<file path="config.mk">
export PLATFORM = asap7
export DESIGN_NAME = sqrt_share_ctrl
export DESIGN_NICKNAME = d
export VERILOG_FILES = /design/src/rtl/sqrt_share_pkg.sv /design/src/rtl/rr_arbiter.sv /design/src/rtl/sqrt_share_ctrl.sv
export SDC_FILE = /design/constraint.sdc
export NUM_CORES = 1
export LEC_CHECK = 0
export BUFFER_PORTS_ARGS = -buffer_cell BUFx2_ASAP7_75t_R
export CAP_MARGIN = 20
export CORE_MARGIN = 1
export CORE_UTILIZATION = 46
export CORNER = BC
export CTS_BUF_LIST = BUFx4_ASAP7_75t_R BUFx8_ASAP7_75t_R
export CTS_CLUSTER_DIAMETER = 30
export DETAILED_ROUTE_END_ITERATION = 8
export PLACE_DENSITY = 0.77
export SLEW_MARGIN = 10
export SYNTH_ARGS = -nofsm -noshare
export SYNTH_HDL_FRONTEND = slang
export SYNTH_SLANG_ARGS = --single-unit
</file>
<file path="constraint.sdc">
# times in ps, capacitances in fF
create_clock -name clk_i -period 200 [get_ports clk_i]
set_clock_uncertainty 10 [all_clocks]
set_input_delay 30 -clock clk_i [delete_from_list [all_inputs] [get_ports clk_i]]
set_output_delay 30 -clock clk_i [all_outputs]
set_load 5 [all_outputs]
</file>
<file path="src/rtl/sqrt_share_pkg.sv">
// Shared types and default sizing for the square-root sharing controller.
package sqrt_share_pkg;

  localparam int unsigned DEF_NREQ    = 4;
  localparam int unsigned DEF_WIDTH   = 24;
  localparam int unsigned DEF_TIMEOUT = 64;

  typedef enum logic [1:0] {
    IDLE  = 2'd0,
    ISSUE = 2'd1,
    WAIT  = 2'd2,
    RESP  = 2'd3
  } state_t;

endpackage

</file>
<file path="src/rtl/rr_arbiter.sv">
// Combinational round-robin pick: lowest requester at or above ptr, else lowest overall.
module rr_arbiter #(
  parameter int unsigned NREQ = 4,
  localparam int unsigned IW  = $clog2(NREQ)
) (
  input  logic [NREQ-1:0] req,
  input  logic [IW-1:0]   ptr,
  output logic [NREQ-1:0] grant,
  output logic [IW-1:0]   idx,
  output logic            any
);

  logic [NREQ-1:0] mask;
  logic [NREQ-1:0] masked;
  logic [NREQ-1:0] pick_from;

  always_comb begin
    mask = '0;
    for (int unsigned i = 0; i < NREQ; i++) begin
      mask[i] = (i >= 32'(ptr));
    end
    masked    = req & mask;
    pick_from = (masked != '0) ? masked : req;
    grant     = '0;
    idx       = '0;
    // Scan downwards so the lowest set bit is the last one written.
    for (int unsigned i = NREQ; i > 0; i--) begin
      if (pick_from[i-1]) begin
        grant      = '0;
        grant[i-1] = 1'b1;
        idx        = IW'(i - 1);
      end
    end
    any = |req;
  end

endmodule

</file>
<file path="src/rtl/sqrt_share_ctrl.sv">
// Round-robin sharing of one iterative square-root unit between NREQ requesters,
// with a watchdog that turns a hung unit into an error response.
module sqrt_share_ctrl
  import sqrt_share_pkg::*;
#(
  parameter int unsigned NREQ    = DEF_NREQ,
  parameter int unsigned WIDTH   = DEF_WIDTH,
  parameter int unsigned TIMEOUT = DEF_TIMEOUT
) (
  input  logic                  clk_i,
  input  logic                  reset_i,
  input  logic [NREQ-1:0]       req_valid_i,
  output logic [NREQ-1:0]       req_ready_o,
  input  logic [NREQ*WIDTH-1:0] req_n_i,
  output logic [NREQ-1:0]       rsp_valid_o,
  input  logic [NREQ-1:0]       rsp_ready_i,
  output logic [WIDTH-1:0]      rsp_q_o,
  output logic [WIDTH-1:0]      rsp_r_o,
  output logic                  rsp_err_o,
  output logic                  sq_start_o,
  output logic [WIDTH-1:0]      sq_n_o,
  input  logic [WIDTH-1:0]      sq_q_i,
  input  logic [WIDTH-1:0]      sq_r_i,
  input  logic                  sq_valid_i,
  output logic                  busy_o
);

  localparam int unsigned IW = $clog2(NREQ);
  localparam int unsigned CW = $clog2(TIMEOUT);
  localparam logic [CW-1:0] WD_LAST  = CW'(TIMEOUT - 1);
  localparam logic [IW-1:0] LAST_REQ = IW'(NREQ - 1);

  state_t          state;
  logic [IW-1:0]   ptr;
  logic [IW-1:0]   gnt_idx;
  logic [NREQ-1:0] gnt_oh;
  logic [CW-1:0]   wd_cnt;

  logic [NREQ-1:0]  arb_grant;
  logic [IW-1:0]    arb_idx;
  logic             arb_any;
  logic [WIDTH-1:0] req_n [NREQ];

  for (genvar k = 0; k < int'(NREQ); k++) begin : g_unpack
    assign req_n[k] = req_n_i[k*WIDTH +: WIDTH];
  end

  rr_arbiter #(.NREQ(NREQ)) u_arb (
    .req   (req_valid_i),
    .ptr   (ptr),
    .grant (arb_grant),
    .idx   (arb_idx),
    .any   (arb_any)
  );

  always_comb begin
    req_ready_o = (state == IDLE) ? arb_grant : '0;
    rsp_valid_o = (state == RESP) ? gnt_oh : '0;
    sq_start_o  = (state == ISSUE);
    busy_o      = (state != IDLE);
  end

  always_ff @(posedge clk_i) begin
    if (reset_i) begin
      state     <= IDLE;
      ptr       <= '0;
      gnt_idx   <= '0;
      gnt_oh    <= '0;
      wd_cnt    <= '0;
      sq_n_o    <= '0;
      rsp_q_o   <= '0;
      rsp_r_o   <= '0;
      rsp_err_o <= 1'b0;
    end else begin
      case (state)
        IDLE: begin
          if (arb_any) begin
            sq_n_o  <= req_n[arb_idx];
            gnt_idx <= arb_idx;
            gnt_oh  <= arb_grant;
            ptr     <= (arb_idx == LAST_REQ) ? '0 : arb_idx + 1'b1;
            state   <= ISSUE;
          end
        end
        ISSUE: begin
          wd_cnt <= '0;
          state  <= WAIT;
        end
        WAIT: begin
          // A result arriving on the expiry cycle still takes priority over the abort.
          if (sq_valid_i) begin
            rsp_q_o   <= sq_q_i;
            rsp_r_o   <= sq_r_i;
            rsp_err_o <= 1'b0;
            state     <= RESP;
          end else if (wd_cnt == WD_LAST) begin
            rsp_q_o   <= '0;
            rsp_r_o   <= '0;
            rsp_err_o <= 1'b1;
            state     <= RESP;
          end else begin
            wd_cnt <= wd_cnt + 1'b1;
          end
        end
        RESP: begin
          if (rsp_ready_i[gnt_idx]) state <= IDLE;
        end
        default: state <= IDLE;
      endcase
    end
  end

endmodule

</file>
[After elaboration in Yosys (flattened, before gate mapping)]
Cells that the tools add are included.
Word-level totals
  flip-flop bits (word level): 89
  input bits: 155
  output and inout bits: 83
  logic and storage cells: 68
Operators by class
  add/sub/neg operators: 2
  magnitude comparators: 5
  equal/unequal tests: 10
  muxes and demuxes: 30
  bitwise logic cells: 2
  reduce and logical (&&, ||, !) cells: 10
Operators with widths (number)
  two-way mux 24 bit: 5
  binary-select mux 24 bit (select 2 bit): 1
  two-way mux 4 bit: 7
  two-way mux 2 bit: 9
  two-way mux 6 bit: 2
  case mux 6 bit (2 select lines): 1
  case mux 2 bit (4 select lines): 1
  adder 6 x 1 -> 6 bit, second input constant: 1
  equality test 2 bit, second input constant: 3
  equality test 6 bit, second input constant: 1
  inequality test 2 bit, second input constant: 3
  AND reduction 3 bit: 2
  nonzero test 2 bit: 3
  bitwise AND 4 bit: 1
  greater-or-equal comparator 1 x 2 -> 1 bit, first input constant: 2
  AND reduction 2 bit: 2
  nonzero test 4 bit: 1
  OR reduction 4 bit: 1
  greater-or-equal comparator 3 bit, second input constant: 1
  < comparator 2 x 3 -> 1 bit, second input constant: 1
  two-way mux 1 bit: 3
  inequality test 3 bit, second input constant: 1
  inverter 2 -> 3 bit: 1
  adder 2 x 1 -> 2 bit, second input constant: 1
  other kinds (5): 5

[Depth between registers and ports, before layout]
Gate-level depths: netlist of run 1.
  depth in word-level cells: 12
  depth in mapped cells: 9
  gate-level depth less buffers: 6

[Cells and area by module]
Synthesis of run 1 repeated with hierarchy kept, for this count alone.
Unflattened totals
  cell total of the unflattened synthesis: 563
  area, all modules: 67.214 um2
By module, submodules not included
  sqrt_share_ctrl: times used 1, cells each 534, area an instance 64.094 um2, sequential area each 25.952 um2
  rr_arbiter: times used 1, cells each 29, area an instance 3.120 um2, sequential area each 0.000 um2

[Worst setup path before layout of run 1]
Ideal clock, no wire load.
  kind: reg-to-reg
  from: reg ptr[1]
  to: reg sq_n_o[14]
  library setup time: 10.1 ps
  arrival time: 205.0 ps
  required time: 179.9 ps
  path slack: -25.1 ps
  cell stages (with the launch flop): 10
  path buffers: 3
  period minus slack after synthesis: 225.1 ps
  cell sequence: DFFHQNx1 BUFx4f AND2x4 AO21x1 AOI211x1 BUFx6f BUFx6f AOI221x1 OR4x1 OA211x2
On the way
  word-level cells in the longest chain between the ends: 12
  elaborated cells between the ends (all ways): 14
  those cells by class: 3 x order compare; 8 x mux; 2 x bitwise; 1 x reduce/logical
RTL lines
  from (decl): line sqrt_share_ctrl.sv:34  | logic [IW-1:0] ptr;
  from (signal assigned): line sqrt_share_ctrl.sv:81  | ptr <= (arb_idx == LAST_REQ) ? '0 : arb_idx + 1'b1;
  greater-or-equal comparator 1 x 2 -> 1 bit / greater-or-equal comparator 2 bit (equally long branches): line rr_arbiter.sv:20  | mask[i] = (i >= 32'(ptr));
  bitwise AND 4 bit *: line rr_arbiter.sv:22  | masked = req & mask;
  nonzero test 4 bit: line rr_arbiter.sv:23  | pick_from = (masked != '0) ? masked : req;
  two-way mux 4 bit *: line rr_arbiter.sv:23
  two-way mux 2 bit (3 in a row): line rr_arbiter.sv:28  | if (pick_from[i-1]) begin
  two-way mux 2 bit *: line rr_arbiter.sv:28
  inverter 2 -> 3 bit (implied by the code) *: line sqrt_share_ctrl.sv:78  | sq_n_o <= req_n[arb_idx];
  binary-select mux 24 bit (select 2 bit) *: line sqrt_share_ctrl.sv:78
  two-way mux 24 bit (implied by the code) * (2 in a row): line sqrt_share_ctrl.sv:78
  to (signal assigned): line sqrt_share_ctrl.sv:78
  to (decl): line sqrt_share_ctrl.sv:21  | output logic [WIDTH-1:0] sq_n_o,
Every way passes the cells marked *; elsewhere a longest branch is shown, timed or not. The select of a mux whose other input is x is not followed.
A chain may end at the register's enable or synchronous reset.

[Worst setup path in the final report of run 1]
  from: reg ptr[1]
  to: reg sq_n_o[9]
The elaborated chain is that of the path after synthesis.

==> reports/qor.log, run 1 <==
INFO  run_status     result_of_the_run=finished, violations left
INFO  run_status     failing_checks=negative setup slack
INFO  final_layout   design_area=104.5um^2
INFO  sta            layout_worst_path_cycle_share=120.3%
INFO  clock_tree     tritoncts_clock_tree=done
INFO  die            initial_core_util=47.04%
INFO  placement      place_hpwl=1.418mm
INFO  yosys          synth_adder_area_share=0%
INFO  yosys          post-synth-top-count-cell=INVx1_ASAP7_75t_R
INFO  yosys          synth.area.top_cells=DFFHQNx1_ASAP7_75t_R (37%), AOI22x1_ASAP7_75t_R (9.9%), INVx1_ASAP7_75t_R (8.5%)
INFO  power_and_ir_drop power_density=20580nW/um^2
INFO  yosys          yosys_warnings=1
INFO  sta            timing.final.setup_violations=28
INFO  setup_path     worst-endpoint-required=238ps
INFO  yosys          mappedNetlistNets=736
INFO  setup_path     worst-path-max-fanout=8
INFO  yosys          avgSynthCellArea=0.1216um^2
INFO  sta            slew_violations=0
INFO  die            die_area=207.2um^2
INFO  detailed_routing route.vias.total=6914
INFO  yosys          synth.yosys.seq_area_share=36.72%
INFO  yosys          post-synth-top-area-cell=DFFHQNx1_ASAP7_75t_R
INFO  clock_tree     clk_path_buf_depth=2
INFO  sta            final-hold-violation-count=0
INFO  placement      io_port_bufs=237
INFO  detailed_routing drt_first_iter_violations=132
INFO  setup_path     critical_path_arrival=279ps
INFO  grt            first_global_vias=6844
INFO  final_layout   final-instance-count-excl-fill=1044
INFO  yosys          yosysTopAreaCellShare=36.72%
INFO  final_layout   fin_util=69.54%
INFO  grt            grt_pass1_wl=3.346mm
INFO  setup_path     worstSetupPathType=flip-flop to flip-flop
INFO  yosys          synth_cells=581
INFO  power_and_ir_drop irDropWorstVdd=6701uV
INFO  yosys          mappedNetlistArea=70.67um^2
INFO  final_layout   antenna-diode-count=0
INFO  die            placementRows=45
INFO  sta            relSlewSlack=54.36%
INFO  detailed_routing vias_per_cell=6.623
INFO  detailed_routing route.detailed.wl_per_inst=1.989um
INFO  final_layout   final_layout_size_suffix_gt1_share=51.26%
INFO  die            die_w=14.39um
INFO  sta            setup_tns=-1054ps
INFO  placement      numPlacedInstances=905
INFO  yosys          synthFlopType=DFFHQNx1_ASAP7_75t_R
INFO  detailed_routing detailedRoute.firstPassIterationCount=4
INFO  sta            hold-worst-slack=3.848ps
INFO  final_layout   nNetsFinal=1104
INFO  clock_tree     worst_skew_pair.late_latency=49ps
INFO  yosys          dominant_combinational_cell_family_by_area_after_synthesis=compound AO/OA/AOI/OAI gates
INFO  sta            final_period_minus_worst_setup_slack=240.6ps
INFO  yosys          ys_top_cells_by_count=INVx1_ASAP7_75t_R (137), DFFHQNx1_ASAP7_75t_R (89), NOR2x1_ASAP7_75t_R (61)
INFO  setup_path     setup.worst_path.start_class=flip-flop
INFO  sta            timing.fmax=4156MHz
INFO  sta            grt_setup_unrepaired=true
INFO  grt            track_usage=12.27%
INFO  die            fp.dieH=14.39um
INFO  detailed_routing route.final.wire_length=2.077mm
INFO  clock_tree     cts.htree.levels=3
INFO  clock_tree     clk_transition_reported_paths=23ps
INFO  yosys          synth_compound_gate_area_share=27.44%
INFO  power_and_ir_drop power_leakage=66.30nW
INFO  detailed_routing ant_nets=0
INFO  setup_path     worstSetupEndpointType=flip-flop
INFO  grt            grt_max_degree=46
INFO  yosys          synthSimpleGateAreaFrac=21.68%
INFO  final_layout   layout-area-overhead-vs-synth=47.84%
INFO  yosys          synth.ff_latch_count=89
INFO  placement      pre_cts_ws=-32.04ps
INFO  yosys          synth_async_sr_flop_share=0%
INFO  die            io-pin-count=238
INFO  clock_tree     cts_root_buf=BUFx4_ASAP7_75t_R
INFO  placement      finalWeightedCongestion=0.5871
INFO  hold_path      hold_class=input port to flip-flop
INFO  clock_tree     clock_sink_count=89
INFO  job            drv.max_cap_violation_count=0
INFO  detailed_routing drc=0
INFO  yosys          yosysUniqueCellTypes=32
INFO  power_and_ir_drop total_power=2.150mW
INFO  placement      place_area=91.66um^2
INFO  die            placeableCoreArea=150.2um^2
INFO  clock_tree     cts-buffers-inserted=9
INFO  grt            global_route.overflow_total=0
INFO  yosys          post_synth_xor_area_fraction=0%
INFO  sta            timing_worst_slew_pin_value=146.1ps
INFO  sta            timing.final.ws_setup=-40.60ps
where the power goes:
group / switching (mW) / internal, mW
logic: 0.498 / 0.456
registers: 0.0264 / 0.771
clock network: 0.264 / 0.134
total: 0.788 / 1.36
registers in the layout, summed over array words and instances (netlist names):
register	cells
wd_cnt	6
gnt_oh	4
ptr	2
rsp_err_o	1
rsp_q_o	24
state	2
rsp_r_o	24
gnt_idx	2
sq_n_o	24
area by class of cell:
class | count | area [um^2]
flip-flops and latches | 89 | 25.97
clock buffers | 9 | 0.9185
clock inverters | 7 | 0.6707
well taps | 90 | 2.624
multi-input cells | 305 | 35.14
fillers | 647 | 45.77
inverters | 138 | 6.109
repair buffers | 406 | 33.05
final timing paths:
kind | endpoint | depth (start not counted) | slack [ps] | startpoint
worst max-delay path | sq_n_o[9] | 9 | -41 | ptr[1]
worst min-delay path | gnt_idx[0] | 3 | 4 | reset_i
worst max register to register | sq_n_o[9] | 9 | -41 | ptr[1]
worst min register to register | rsp_err_o | 1 | 34 | rsp_err_o
what timing repair did:
action	in CTS	in global routing
pin swaps	25	30
resized for setup	34	20
endpoints found under the setup margin	34	34
setup buffers	19	4
cloned	6	0
hold buffers	97	0
hold endpoints to repair	53	0
worst max-delay path: stages, from the launching register on:
cell and delay, ps:
DFFHQNx2_ASAP7_75t_R 54, BUFx6f_ASAP7_75t_R 18, AND2x4_ASAP7_75t_R 13, AO21x1_ASAP7_75t_R 19, AOI211x1_ASAP7_75t_R 17, BUFx6f_ASAP7_75t_R 22
BUFx12f_ASAP7_75t_R 17, AOI221x1_ASAP7_75t_R 12, OR4x1_ASAP7_75t_R 28, OA211x2_ASAP7_75t_R 26
layout by cell type, fill, tap and decap left out, drive strengths merged, types with 2 or more instances in the layout:
cell type,instances
OA211,30
OR3,3
DFFHQN,89
AND3,57
AOI211,3
INV,145
OA21,13
OR4,25
AND2,7
OR5,2
AO21,10
AOI22,48
NAND2,8
OAI21,3
OR2,3
NOR2,61
BUF,415
AOI221,24
metal layers:
layer  up-vias  global-route usage (%)  wire length (um)  part of all wire [%]
M2        3537                   24.99               675                    32
M1        2685                       -                 -                     -
M4          98                   5.684               314                    15
M7           -                       0                 0                     0
M5           0                   3.553                79                   3.8
M3         594                   25.42              1007                    48
M6           0                       0                 0                     0
logic make-up (layout without fill, tap and decap cells):
logic type / count (synthesis) / in the layout
simple gates: 168 / 168
flops: 89 / 89
compound gates: 137 / 137
buf+inv: 187 / 560
(Power assumes the default switching activity.)
==> run 2, diff against run 1 <==
--- a/constraint.sdc
+++ b/constraint.sdc
@@ -5,2 +5,2 @@
 set_output_delay 30 -clock clk_i [all_outputs]
-set_load 5 [all_outputs]
+set_load 0.5 [all_outputs]
==> reports/qor.log, run 2 (synthesis gave the netlist of run 1 again) <==
INFO  setup_path     critical_path_arrival=273ps
INFO  power_and_ir_drop power_leakage=64.30nW
INFO  setup_path     worst-path-max-fanout=7
INFO  detailed_routing drc=0
INFO  sta            timing.final.ws_setup=-36.16ps
INFO  final_layout   final_layout_size_suffix_gt1_share=50.11%
INFO  grt            grt_pass1_wl=3.252mm
INFO  die            placeableCoreArea=150.2um^2
INFO  placement      place_area=92.34um^2
INFO  sta            layout_worst_path_cycle_share=118.1%
INFO  hold_path      hold_class=input port to flip-flop
INFO  detailed_routing detailedRoute.firstPassIterationCount=4
INFO  placement      finalWeightedCongestion=0.5818
INFO  final_layout   final_cell_mix=BUFx2_ASAP7_75t_R (332), INVx1_ASAP7_75t_R (135), DFFHQNx1_ASAP7_75t_R (89)
INFO  grt            track_usage=11.98%
INFO  clock_tree     cts.htree.levels=3
INFO  run_status     failing_checks=negative setup slack
INFO  power_and_ir_drop power_density=19570nW/um^2
INFO  clock_tree     clock_sink_count=89
INFO  power_and_ir_drop total_power=2.010mW
INFO  placement      place_hpwl=1.432mm
INFO  clock_tree     clk_transition_reported_paths=21ps
INFO  clock_tree     worst_skew_pair.late_latency=48ps
INFO  clock_tree     cts_root_buf=BUFx4_ASAP7_75t_R
INFO  clock_tree     tritoncts_clock_tree=done
INFO  sta            relSlewSlack=77.03%
INFO  die            io-pin-count=238
INFO  grt            first_global_vias=6625
INFO  detailed_routing route.detailed.wl_per_inst=2.001um
INFO  clock_tree     cts-buffers-inserted=9
INFO  final_layout   design_area=102.7um^2
INFO  detailed_routing route.final.wire_length=2.069mm
INFO  final_layout   largestRegisters=rsp_q_o: 24 flops, rsp_r_o: 24 flops, sq_n_o: 24 flops
INFO  grt            grt_max_degree=26
INFO  die            placementRows=45
INFO  final_layout   layout_commonest_cell=BUFx2_ASAP7_75t_R
INFO  sta            final_period_minus_worst_setup_slack=236.2ps
INFO  job            drv.max_cap_violation_count=0
INFO  setup_path     worstSetupEndpointType=flip-flop
INFO  final_layout   antenna-diode-count=0
INFO  setup_path     setup.worst_path.start_class=flip-flop
INFO  detailed_routing route.vias.total=6841
INFO  die            initial_core_util=47.04%
INFO  run_status     result_of_the_run=finished, violations left
INFO  final_layout   nNetsFinal=1095
INFO  detailed_routing drt_first_iter_violations=141
INFO  final_layout   fillers=691
INFO  die            fp.dieH=14.39um
INFO  sta            grt_setup_unrepaired=true
INFO  sta            timing_worst_slew_pin_value=73.50ps
INFO  sta            final-hold-violation-count=0
INFO  placement      io_port_bufs=237
INFO  detailed_routing vias_per_cell=6.616
INFO  sta            slew_violations=0
INFO  sta            timing.final.setup_violations=30
INFO  final_layout   layout-area-overhead-vs-synth=45.35%
INFO  setup_path     worst-endpoint-required=237ps
INFO  grt            global_route.overflow_total=0
INFO  setup_path     worstSetupPathType=flip-flop to flip-flop
INFO  die            die_area=207.2um^2
INFO  detailed_routing ant_nets=0
INFO  sta            timing.fmax=4234MHz
INFO  clock_tree     clk_path_buf_depth=2
INFO  power_and_ir_drop irDropWorstVdd=6285uV
INFO  die            die_w=14.39um
==> run 2: cell count changes in the layout (fill, tap and decap cells not counted), moves of 3 or more <==
| cell | before | now |
|---|---|---|
| BUFx2_ASAP7_75t_R | 325 | 332 |
| BUFx3_ASAP7_75t_R | 50 | 43 |
| BUFx6f_ASAP7_75t_R | 27 | 16 |
| NOR2x1_ASAP7_75t_R | 58 | 61 |
| NOR2x2_ASAP7_75t_R | 3 | 0 |
==> run 2: cell type report <==
| type | instances | area [um^2] | share of cell area [%] |
|---|---|---|---|
| clock inverters | 4 | 0.3499 | 0.3407 |
| repair buffers | 397 | 31.58 | 30.75 |
| multi-input cells | 305 | 34.90 | 33.98 |
| flip-flops and latches | 89 | 25.95 | 25.27 |
| inverters | 138 | 6.109 | 5.947 |
| well taps | 90 | 2.624 | 2.555 |
| clock buffers | 11 | 1.196 | 1.164 |
==> run 2: where the power goes <==
| part | internal [mW] | switching [mW] |
|---|---|---|
| clock network | 0.155 | 0.240 |
| registers | 0.771 | 0.0240 |
| logic | 0.428 | 0.392 |
| total | 1.35 | 0.656 |
==> run 2: worst max-delay path: stages (launching register included) <==
cell	delay [ps]
DFFHQNx1_ASAP7_75t_R	40
BUFx6f_ASAP7_75t_R	17
BUFx3_ASAP7_75t_R	15
AND2x4_ASAP7_75t_R	14
AO21x1_ASAP7_75t_R	18
AOI211x1_ASAP7_75t_R	15
BUFx6f_ASAP7_75t_R	21
BUFx12f_ASAP7_75t_R	16
AOI221x1_ASAP7_75t_R	11
OR4x1_ASAP7_75t_R	28
OA211x2_ASAP7_75t_R	26
==> run 2: worst paths after layout <==
check	start	end	slack [ps]	cells past startpoint
worst max register to register	ptr[1]	sq_n_o[23]	-36	10
worst max-delay path	ptr[1]	sq_n_o[23]	-36	10
worst min-delay path	sq_q_i[13]	rsp_q_o[13]	7	5
worst min register to register	rsp_err_o	rsp_err_o	33	1
==> run 2: metrics by stage <==
step | utilization, % | hold WS, ps | setup slack, ps | cells | TNS [ps]
floorplan | - | 21.53 | -22.26 | 581 | -701.5
global placement | 61.46 | 30.92 | -22.24 | 912 | -488.5
detailed placement | 61.46 | 32.31 | -25.50 | 912 | -547.0
CTS | 67.86 | 4.546 | -34.10 | 1032 | -859.2
global route | 68.36 | 4.395 | -42.34 | 1034 | -1143
finish | 68.36 | 6.623 | -36.16 | 1034 | -931.2
==> run 2: timing repair <==
action                                  4_1_cts  5_1_grt
cloned                                        1        2
setup buffers                                 7        1
gates resized for setup                       9        9
endpoints found under the setup margin       29       35
pin swaps                                     6       15
hold buffers                                 97        0
endpoints found under the hold margin        48        0
==> run 2: layer usage <==
layer,routed length [um],GRT usage (%),vias up,share of wire [%]
M1,-,-,2666,-
M4,295,5.191,106,14
M6,0,0,0,0
M3,983,24.11,615,48
M5,98,4.283,0,4.7
M7,0,0,-,0
M2,691,24.85,3454,33
==> run 3, diff against run 2 <==
- CORE_UTILIZATION: 46 -> 40
- PLACE_DENSITY: 0.77 -> 0.69
==> reports/qor.log, run 3 (synthesis gave the netlist of run 1 again) <==
INFO  run_status     result_of_the_run=finished, violations left
INFO  run_status     failing_checks=negative setup slack
INFO  placement      numPlacedInstances=918
INFO  power_and_ir_drop comb_power_share=41.3%
INFO  sta            final_period_minus_worst_setup_slack=243.6ps
INFO  setup_path     worst-endpoint-required=160ps
INFO  sta            timing.final.setup_violations=30
INFO  final_layout   layout-area-overhead-vs-synth=47.00%
INFO  detailed_routing detailedRoute.firstPassIterationCount=4
INFO  final_layout   final-instance-count-excl-fill=1042
INFO  setup_path     worstSetupEndpointType=primary output
INFO  clock_tree     cts-buffers-inserted=9
INFO  power_and_ir_drop net_switching_power=0.6825mW
INFO  clock_tree     clk_path_buf_depth=2
INFO  setup_path     timing.critical_path.buf_inv=5
INFO  clock_tree     cts.htree.levels=3
INFO  power_and_ir_drop power_density=19520nW/um^2
INFO  sta            relSlewSlack=80.00%
INFO  sta            final-hold-violation-count=0
INFO  final_layout   layout_commonest_cell=BUFx2_ASAP7_75t_R
INFO  die            die_area=233.8um^2
INFO  sta            timing.final.ws_setup=-43.57ps
INFO  final_layout   final_layout_size_suffix_gt1_share=50.74%
INFO  grt            grt_max_degree=31
INFO  setup_path     rrSetupSlack=-36ps
INFO  detailed_routing route.detailed.wl_per_inst=1.952um
INFO  detailed_routing vias_per_cell=6.488
INFO  setup_path     setup.worst_path.start_class=flip-flop
INFO  placement      finalWeightedCongestion=0.5854
INFO  power_and_ir_drop power.sequential.fraction=39.2%
INFO  grt            track_usage=10.39%
INFO  placement      pre_cts_ws=-24.42ps
INFO  detailed_routing drc=0
INFO  sta            hold-worst-slack=4.896ps
INFO  clock_tree     worst_skew_pair.late_latency=49ps
INFO  die            fp.dieH=15.29um
INFO  setup_path     critical_path.top_delay_family=buffers and inverters
INFO  setup_path     timing.critical_path.slowest_cell_delay=49ps
INFO  detailed_routing drt_first_iter_violations=144
INFO  setup_path     cp_cell_sequence=INVx2 > BUFx6f > AO21x1 > AO21x2 > BUFx6f > OR2x2 > INVx2 > BUFx3
INFO  final_layout   nNetsFinal=1096
INFO  grt            first_global_vias=6569
INFO  die            die_w=15.29um
INFO  setup_path     critical_path_arrival=204ps
INFO  clock_tree     clk_transition_reported_paths=22ps
INFO  clock_tree     cts_root_buf=BUFx4_ASAP7_75t_R
INFO  power_and_ir_drop irDropWorstVdd=5440uV
INFO  final_layout   fin_util=60.59%
INFO  die            placeableCoreArea=171.5um^2
INFO  setup_path     worstSetupPathType=flip-flop to primary output
INFO  grt            global_route.overflow_total=0
INFO  sta            timing.fmax=4106MHz
INFO  detailed_routing route.final.wire_length=2.034mm
INFO  sta            grt_setup_unrepaired=true
INFO  detailed_routing route.vias.total=6761
INFO  final_layout   antenna-diode-count=0
INFO  power_and_ir_drop power.clock.fraction=19.5%
INFO  detailed_routing ant_nets=0
INFO  setup_path     worst-path-max-fanout=4
INFO  final_layout   final_cell_mix=BUFx2_ASAP7_75t_R (328), INVx1_ASAP7_75t_R (133), DFFHQNx1_ASAP7_75t_R (88)
INFO  sta            slew_violations=0
INFO  placement      place_hpwl=1.486mm
INFO  sta            layout_worst_path_cycle_share=121.8%
INFO  grt            grt_pass1_wl=3.144mm
INFO  die            placementRows=48
INFO  placement      io_port_bufs=237
INFO  power_and_ir_drop sw_share=33.65%
INFO  power_and_ir_drop internal_power=1.346mW
INFO  die            initial_core_util=41.22%
INFO  clock_tree     tritoncts_clock_tree=done
INFO  hold_path      hold_class=input port to flip-flop
INFO  setup_path     critical_path.slowest_cell=DFFHQNx2_ASAP7_75t_R
INFO  clock_tree     clock_sink_count=89
INFO  job            drv.max_cap_violation_count=0
INFO  power_and_ir_drop power_leakage=64.81nW
INFO  sta            timing_worst_slew_pin_value=63.99ps
INFO  final_layout   largestRegisters=rsp_q_o: 24 flops, rsp_r_o: 24 flops, sq_n_o: 24 flops
INFO  die            io-pin-count=238
-- run 3: area by class of cell --
class | count | area [um^2]
clock buffer | 9 | 0.9185
clock inverter | 7 | 1.050
fill | 834 | 67.58
inverter | 138 | 6.109
multi-input combinational | 305 | 35.02
sequential | 89 | 25.97
tap | 96 | 2.799
timing repair buffer | 398 | 32.02
-- run 3: path summary, 6_finish.rpt --
| check | start | endpoint | cells after the start |
|---|---|---|---|
| worst max-delay path | ptr[1] | req_ready_o[1] | 8 |
| worst min-delay path | reset_i | rsp_q_o[4] | 3 |
| worst max register to register | ptr[1] | sq_n_o[17] | 9 |
| worst min register to register | rsp_err_o | rsp_err_o | 1 |
-- run 3: per-stage QoR --
stage	power [mW]	instance area (um^2)	TNS [ps]
floorplan	1.322	71.31	-701.5
global placement	1.549	92.69	-482.2
detailed placement	1.558	92.69	-578.5
CTS	2.019	103.3	-844.7
global route	2.089	103.9	-1093
finish	2.028	103.9	-962.2
-- run 3: tightest hold or removal path, cell delays in order --
cell and delay, ps:
BUFx2_ASAP7_75t_R 12, BUFx6f_ASAP7_75t_R 20, NOR2x1_ASAP7_75t_R 14
-- run 3: repair_timing --
action	in CTS	in global routing
resized for setup	17	11
endpoints found under the setup margin	30	35
setup buffers	9	3
hold buffers	96	0
endpoints found under the hold margin	48	0
pin swaps	4	14
cloned	0	1
-- run 3: power groups by stage --
stage | Combinational, mW | Sequential (mW) | Clock [mW]
6_report | 0.837 | 0.795 | 0.396
5_1_grt | 0.872 | 0.798 | 0.419
4_1_cts | 0.822 | 0.795 | 0.402
3_5_place_dp | 0.733 | 0.825 | 0
3_3_place_gp | 0.725 | 0.824 | 0
2_1_floorplan | 0.502 | 0.820 | 0
-- run 3: metal layers --
metal	wire length [um]	part of all wire (%)	GRT usage [%]
M7	0	0	0
M4	324	16	4.601
M3	924	45	20.32
M5	66	3.2	2.580
M2	719	35	23.30
M6	0	0	0
